$ cat src/rtl/mbr_prefetch_unit.sv
// Instruction-byte prefetcher: issues single-byte reads on memory port B and
// queues returned bytes in a small FIFO that feeds MBR/MBRU.
module mbr_prefetch_unit #(
   parameter int DEPTH  = 4,
   parameter int ADDR_W = 32
) (
   input  logic              clk,
   input  logic              rst,
   input  logic              pc_load,
   input  logic [ADDR_W-1:0] pc_in,
   input  logic              fetch_pop,
   output logic              mbr_valid,
   output logic [31:0]       mbr,
   output logic [31:0]       mbru,
   output logic [ADDR_W-1:0] pc_out,
   output logic              ren_B,
   output logic [ADDR_W-1:0] addr_B,
   input  logic [7:0]        rdata_B
);

   localparam int PTR_W = $clog2(DEPTH);
   localparam int CNT_W = $clog2(DEPTH) + 1;

   typedef enum logic {
      S_REQ,
      S_DATA
   } state_t;

   state_t            state;
   state_t            state_nx;
   logic [ADDR_W-1:0] fptr;
   logic [ADDR_W-1:0] head_pc;
   logic [CNT_W-1:0]  count;
   logic [PTR_W-1:0]  wr_ptr;
   logic [PTR_W-1:0]  rd_ptr;
   logic [7:0]        fifo_mem [DEPTH];
   logic [7:0]        head_byte;
   logic              push;
   logic              pop;

   // Only one read is ever in flight, so checking count at issue time is enough
   // to guarantee the later push always finds room.
   always_comb begin
      state_nx = state;
      ren_B    = 1'b0;
      push     = 1'b0;
      case (state)
         S_REQ: begin
            if (count < CNT_W'(DEPTH) && !pc_load && !rst) begin
               ren_B    = 1'b1;
               state_nx = S_DATA;
            end
         end
         S_DATA: begin
            push     = !pc_load && !rst;
            state_nx = S_REQ;
         end
         default: state_nx = S_REQ;
      endcase
   end

   assign pop       = fetch_pop && mbr_valid && !pc_load && !rst;
   assign addr_B    = fptr;
   assign mbr_valid = (count != '0);
   assign head_byte = fifo_mem[rd_ptr];
   assign mbru      = mbr_valid ? {24'b0, head_byte} : 32'b0;
   assign mbr       = mbr_valid ? {{24{head_byte[7]}}, head_byte} : 32'b0;
   assign pc_out    = head_pc;

   always_ff @(posedge clk) begin
      if (rst) begin
         state   <= S_REQ;
         fptr    <= '0;
         head_pc <= '0;
         count   <= '0;
         wr_ptr  <= '0;
         rd_ptr  <= '0;
      end else if (pc_load) begin
         state   <= S_REQ;
         fptr    <= pc_in;
         head_pc <= pc_in;
         count   <= '0;
         wr_ptr  <= '0;
         rd_ptr  <= '0;
      end else begin
         state <= state_nx;
         if (push) begin
            wr_ptr <= wr_ptr + 1'b1;
            fptr   <= fptr + 1'b1;
         end
         if (pop) begin
            rd_ptr  <= rd_ptr + 1'b1;
            head_pc <= head_pc + 1'b1;
         end
         case ({push, pop})
            2'b10:   count <= count + 1'b1;
            2'b01:   count <= count - 1'b1;
            default: count <= count;
         endcase
      end
   end

   // Storage needs no reset: push is already suppressed by rst and pc_load.
   always_ff @(posedge clk) begin
      if (push) begin
         fifo_mem[wr_ptr] <= rdata_B;
      end
   end

endmodule

$ cat config.mk
export PLATFORM = asap7
export DESIGN_NAME = mbr_prefetch_unit
export DESIGN_NICKNAME = d
export VERILOG_FILES = /design/src/rtl/mbr_prefetch_unit.sv
export SDC_FILE = /design/constraint.sdc
export NUM_CORES = 1
export LEC_CHECK = 0
export BUFFER_PORTS_ARGS = -buffer_cell BUFx2_ASAP7_75t_R
export CAP_MARGIN = 5
export CORE_ASPECT_RATIO = 2
export CORE_MARGIN = 1
export CORE_UTILIZATION = 50
export CORNER = BC
export CTS_BUF_LIST = BUFx4_ASAP7_75t_R BUFx8_ASAP7_75t_R BUFx16f_ASAP7_75t_R
export DETAILED_ROUTE_END_ITERATION = 12
export PLACE_DENSITY_LB_ADDON = 0.1
export SYNTH_ARGS = -nofsm -noshare
export SYNTH_HDL_FRONTEND = slang
export SYNTH_SLANG_ARGS = --single-unit
$ cat constraint.sdc
# times in ps, capacitances in fF
create_clock -name clk -period 390 [get_ports clk]
set_input_delay 39 -clock clk [delete_from_list [all_inputs] [get_ports clk]]
set_output_delay 39 -clock clk [all_outputs]
set_load 3 [all_outputs]
=== Word level (Yosys, flattened, before mapping) ===
Memory sizes are Yosys's and may differ from the RTL's. A register that Yosys moved wholly into a read port is not among the register bits.
Index checks and enable logic that the tools add are counted.

* Bits in registers: 72
* Bits in writable memories: 32
* Input port bits: 44
* Output and inout bits: 130
* Logic and storage cells: 45
* Memories: 1

* Add/sub/neg operators: 6
* $lt $le $gt $ge: 1
* Equal/unequal tests: 2
* Mux-type cells: 15
* Bitwise gates (word level): 1
* Reductions and logical operators: 13

{| class="wikitable"
|+ Memories
! name !! depth !! bits a word !! rd ports !! clocked after memory_dff !! write ports !! RTL line !! text
|-
| fifo_mem || 4 || 8 || 1 || 1 || 1 || 36 || <nowiki>logic [7:0] fifo_mem [DEPTH];</nowiki>
|}

{| class="wikitable"
|+ Operators with widths
! kind !! count
|-
| 32-bit 2-to-1 mux || 5
|-
| 32-bit by 1-bit adder with 32-bit output (second input constant) || 2
|-
| 8-bit 2-to-1 mux || 1
|-
| 1-bit logical AND || 6
|-
| 3-bit one-hot mux with 2 select lines || 1
|-
| 2-bit nonzero test || 3
|-
| 1-bit 2-to-1 mux || 5
|-
| 2-bit by 1-bit adder with 2-bit output (second input constant) || 2
|-
| 2-bit 2-to-1 mux || 2
|-
| 3-bit by 1-bit adder with 3-bit output (second input constant) || 1
|-
| 3-bit less-than comparator (second input constant) || 1
|-
| 3-bit nonzero test || 1
|-
| 3-bit by 1-bit subtractor with 3-bit output (second input constant) || 1
|-
| 2-bit by 1-bit equality test with 1-bit output (second input constant) || 1
|-
| 2-bit equality test (second input constant) || 1
|-
| 1-bit logical NOT || 2
|-
| 1-bit one-hot mux with 2 select lines || 1
|-
| 2-bit OR reduction || 1
|-
| 1-bit NOT || 1
|}

=== Logic depth before layout (Yosys ltp) ===
* Depth in word-level cells: 6
* Gate-level depth with buffers: 8
* Gate-level depth less buffers: 6

=== Worst setup path before layout ===
No wires, ideal clock.

* Kind: flip-flop to flip-flop
* Start: register head_pc[11], in the netlist pc_out[11]
* End: register head_pc[28], in the netlist pc_out[28]
* Library setup time: 10.1 ps
* Arrival: 208.2 ps
* Data required time: 379.9 ps
* Setup slack: 171.7 ps
* Stages on the path, launching flop included: 6
* Path buffers: 0
* Period minus slack after synthesis: 218.3 ps
* Cell sequence: DFFHQNx1 -> OR4x2 -> OR5x1 -> OR4x1 -> OA211x2 -> OA211x2

* Longest elaborated chain between the ends: 3

{| class="wikitable"
|+ RTL lines
! item !! RTL line !! text
|-
| start: declaration || 32 || <nowiki>logic [ADDR_W-1:0] head_pc;</nowiki>
|-
| start signal: assignment || 81 || <nowiki>head_pc <= pc_in;</nowiki>
|-
| start signal: assignment || 93 || <nowiki>head_pc <= head_pc + 1'b1;</nowiki>
|-
| 32-bit by 1-bit adder with 32-bit output || 93 ||
|-
| 32-bit 2-to-1 mux || 91 || <nowiki>if (pop) begin</nowiki>
|-
| 32-bit 2-to-1 mux || 78 || <nowiki>end else if (pc_load) begin</nowiki>
|}

No other way between the ends. The select of a mux whose other input is x is not followed.
A chain may end at the register's enable or synchronous reset.

=== Worst setup path in the final report ===
* Start: register count[0]
* End: output port mbr[20]

* Longest elaborated chain between the ends: 2

{| class="wikitable"
|+ RTL lines
! item !! RTL line !! text
|-
| start: declaration || 33 || <nowiki>logic [CNT_W-1:0] count;</nowiki>
|-
| start signal: assignment || 96 || <nowiki>2'b10: count <= count + 1'b1;</nowiki>
|-
| start signal: assignment || 97 || <nowiki>2'b01: count <= count - 1'b1;</nowiki>
|-
| start signal: assignment || 98 || <nowiki>default: count <= count;</nowiki>
|-
| 3-bit nonzero test || 64 || <nowiki>assign mbr_valid = (count != '0);</nowiki>
|-
| 32-bit 2-to-1 mux || 67 || <nowiki>assign mbr = mbr_valid ? {{24{head_byte[7]}}, head_byte} : 32'b0;</nowiki>
|-
| end: declaration || 13 || <nowiki>output logic [31:0] mbr,</nowiki>
|}

No other way between the ends.

==> results by group <==
Setup path
  • Worst r2r src: state$_SDFF_PP0_
  • Worst-path maximum fanout: 26
  • WS Path Type: reg -> out
  • Critical path launch point: count[0]$_SDFFE_PP0P_
  • CP bufs+invs: 2
  • Crit path capture type: output port
  • WP data arrival: 249 ps
  • CP max stage cell: DFFHQNx1
  • Worst path top cell family by delay: buffers and inverters
  • CP cell instances: AND3x2, INVx1, OA21x2, BUFx2
  • Crit-path max cell delay: 58 ps
  • Crit start category: flip-flop
  • Data required time at the worst endpoint: 351 ps

Hold path
  • Worst min path class: in -> reg
  • Hold Crit Start: pc_in[15]

STA
  • Clock Skew: 4.64 ps
  • Slew Limit Fails: 0
  • Fmax achieved: 3470 MHz
  • Fin crit period: 288 ps
  • Worst Tran Pin Value: 184 ps
  • Final hold violations: 0
  • Slew HR: 0.424
  • Final setup margin: 102 ps
  • Setup Viol. Count Final: 0
  • RSZ-0062 raised after global routing: no
  • Setup_tns: 0 ps
  • Tcrit/Tclk final: 0.740

Placement
  • Placer Congestion: 0.593
  • Post-DP HPWL: 1920 µm
  • Placed standard-cell area: 105 µm²
  • Pre-CTS setup slack: 90.7 ps
  • Buffers on Ports: 149

Finish
  • Layout cell share with drive strength beyond 1: 0.340
  • Core Util, Final: 0.564
  • Most frequent cells in the layout: BUFx2, DFFHQNx1, INVx1, OR3x1, NOR2x1
  • Number of diodes: 0
  • Final #Nets: 956
  • Cell area after layout: 107 µm²
  • Commonest non-fill, non-tap cell in the layout: BUFx2
  • Area grow syn2layout: 11.3%

Global route
  • Pin count of the biggest net entering global routing: 72
  • Total grt overflow: 0
  • First-pass GRT wire length: 3710 µm
  • Total GRT Usage: 0.114
  • Vias in the first global route: 7463

Drt
  • Routed vias/inst: 7.24
  • WL M2: 743 µm
  • Starting DRT DRC Count: 212
  • Routed vias: 7684
  • M4 wire length: 215 µm
  • Detailed Route WL: 2430 µm
  • DR WL/cell: 2.29 µm
  • DR WL M3: 1330 µm
  • DRT antenna net count: 0
  • DRC: 0
  • TritonRoute pass-1 iters: 4

Synthesis
  • Register area share after synthesis: 0.321
  • Post-synthesis average cell area: 0.117 µm²
  • Primary FF master, synth: DFFHQNx1
  • Synth async-reset ratio: 0
  • #FFs+latches synth: 106
  • Synth Instances: 825
  • Yosys warnings: 1
  • Mapped cell area: 96.3 µm²
  • Distinct cells, synth: 40

Die
  • Initial Utilization: 0.507
  • Core box area: 190 µm²
  • # IOs: 174
  • Die W: 11.8 µm
  • Die ar.: 256 µm²
  • Die Ht: 21.6 µm
  • # rows: 72

Pwr
  • Comb pwr share: 0.208
  • Leakage power: 0.0633 µW
  • Sequential power share: 0.532
  • Sw Share: 0.300
  • Maximum VDD drop: 2780 µV
  • Clock power share: 0.261
  • Pint: 633 µW
  • P_sw: 271 µW
  • Pwr per Cell Area: 8430 nW/µm²
  • Final Power: 904 µW

Job
  • MaxCap Viol Count: 0

Status
  • Status: finished clean

Clocking
  • Num Clock Sinks: 106
  • Num CTS Buffers: 9
  • Post-CTS Setup Inserts: 0
  • H-tree Lvls: 3
  • Resized Gates After CTS: 0
  • Clock root buffer: BUFx4
  • CTS tree: done
  • Clock transition at path regs: 23 ps
  • Clk buf depth: 2
  • Worst skew pair latency: 51 ps
worst reg2reg max path, delay by kind of cell (launching register included):
kind	cells	stage delay, ps
DFF	1	37
buffers and inverters	1	28
and+or+nand+nor	3	171
AOI/OAI and AO/OA	1	18
layout make-up:
type | instances | area [µm²]
fillers | 1123 | 82.8
clock inverters | 4 | 0.292
multi-input cells | 517 | 53.3
repair buffers | 160 | 11.9
tie cells | 24 | 1.05
well taps | 144 | 4.20
flip-flops and latches | 106 | 30.9
inverters | 94 | 4.11
clock buffers | 12 | 1.44
power by group through the flow:
stage	clock network (µW)	registers (µW)	logic (µW)
2_1_floorplan	0	489	152
3_3_place_gp	0	496	184
3_5_place_dp	0	496	186
4_1_cts	237	481	187
5_1_grt	248	483	196
6_report	236	481	188
per-layer routing:
metal,part of all wire,global-route usage
M5,0.056,0.0436
M7,0,0
M4,0.089,0.0308
M6,0,0
M2,0.31,0.208
M3,0.55,0.264
per-stage QoR:
stage               std cells  hold WS (ps)
floorplan                 848          41.3
global placement         1042          43.0
detailed placement       1042          43.5
CTS                      1059         0.398
global route             1061        0.0375
finish                   1061          1.89
synth_stat cells (11+ instances only):
cell type | count | share of area
AO32x1 | 11 | 0.013
AND2x2 | 23 | 0.021
OR5x1 | 15 | 0.018
NOR2x1 | 59 | 0.054
AND3x1 | 19 | 0.017
OA21x2 | 45 | 0.048
AO21x1 | 42 | 0.038
NAND2x1 | 58 | 0.053
OA211x2 | 27 | 0.033
OR4x1 | 38 | 0.040
AOI21x1 | 19 | 0.023
OAI21x1 | 18 | 0.022
XNOR2x2 | 15 | 0.025
DFFHQNx1 | 106 | 0.32
INVx1 | 94 | 0.043
OR3x1 | 61 | 0.055
BUFx2 | 101 | 0.076
OR2x2 | 12 | 0.011
cell families (layout without fill, tap and decap cells):
logic type	after synthesis	in the layout	share of synthesized area
AND/OR/NAND/NOR	311	311	0.304
flip-flops	106	106	0.321
XOR/XNOR	18	18	0.0301
AO/OA/AOI/OAI	188	188	0.220
buffers and inverters	201	270	0.125
other	1	24	0.000454
path summary, 6_finish.rpt:
| path | endpoint | slack (ps) | cells after the start |
|---|---|---|---|
| setup / recovery | mbr[20] | 102 | 4 |
| setup reg to reg | fifo_mem[3][7]$_DFFE_PP_ | 129 | 5 |
| hold / removal | addr_B[15]$_SDFFE_PP0P_ | 2 | 3 |
| hold reg to reg | flip-flop | 44 | 1 |
what timing repair did:
| action | in CTS | in global routing |
|---|---|---|
| endpoints found under the hold margin | 1 | 2 |
| hold buffers | 1 | 2 |
| setup endpoints to repair | 0 | 0 |
flip-flops by register name (all words and copies together) (netlist names), named ones only:
name and count:
pc_out 32, fifo_mem 32, wr_ptr 2, rd_ptr 2, state 1, count 3, addr_B 32
Power figures use the tool's default switching activity.
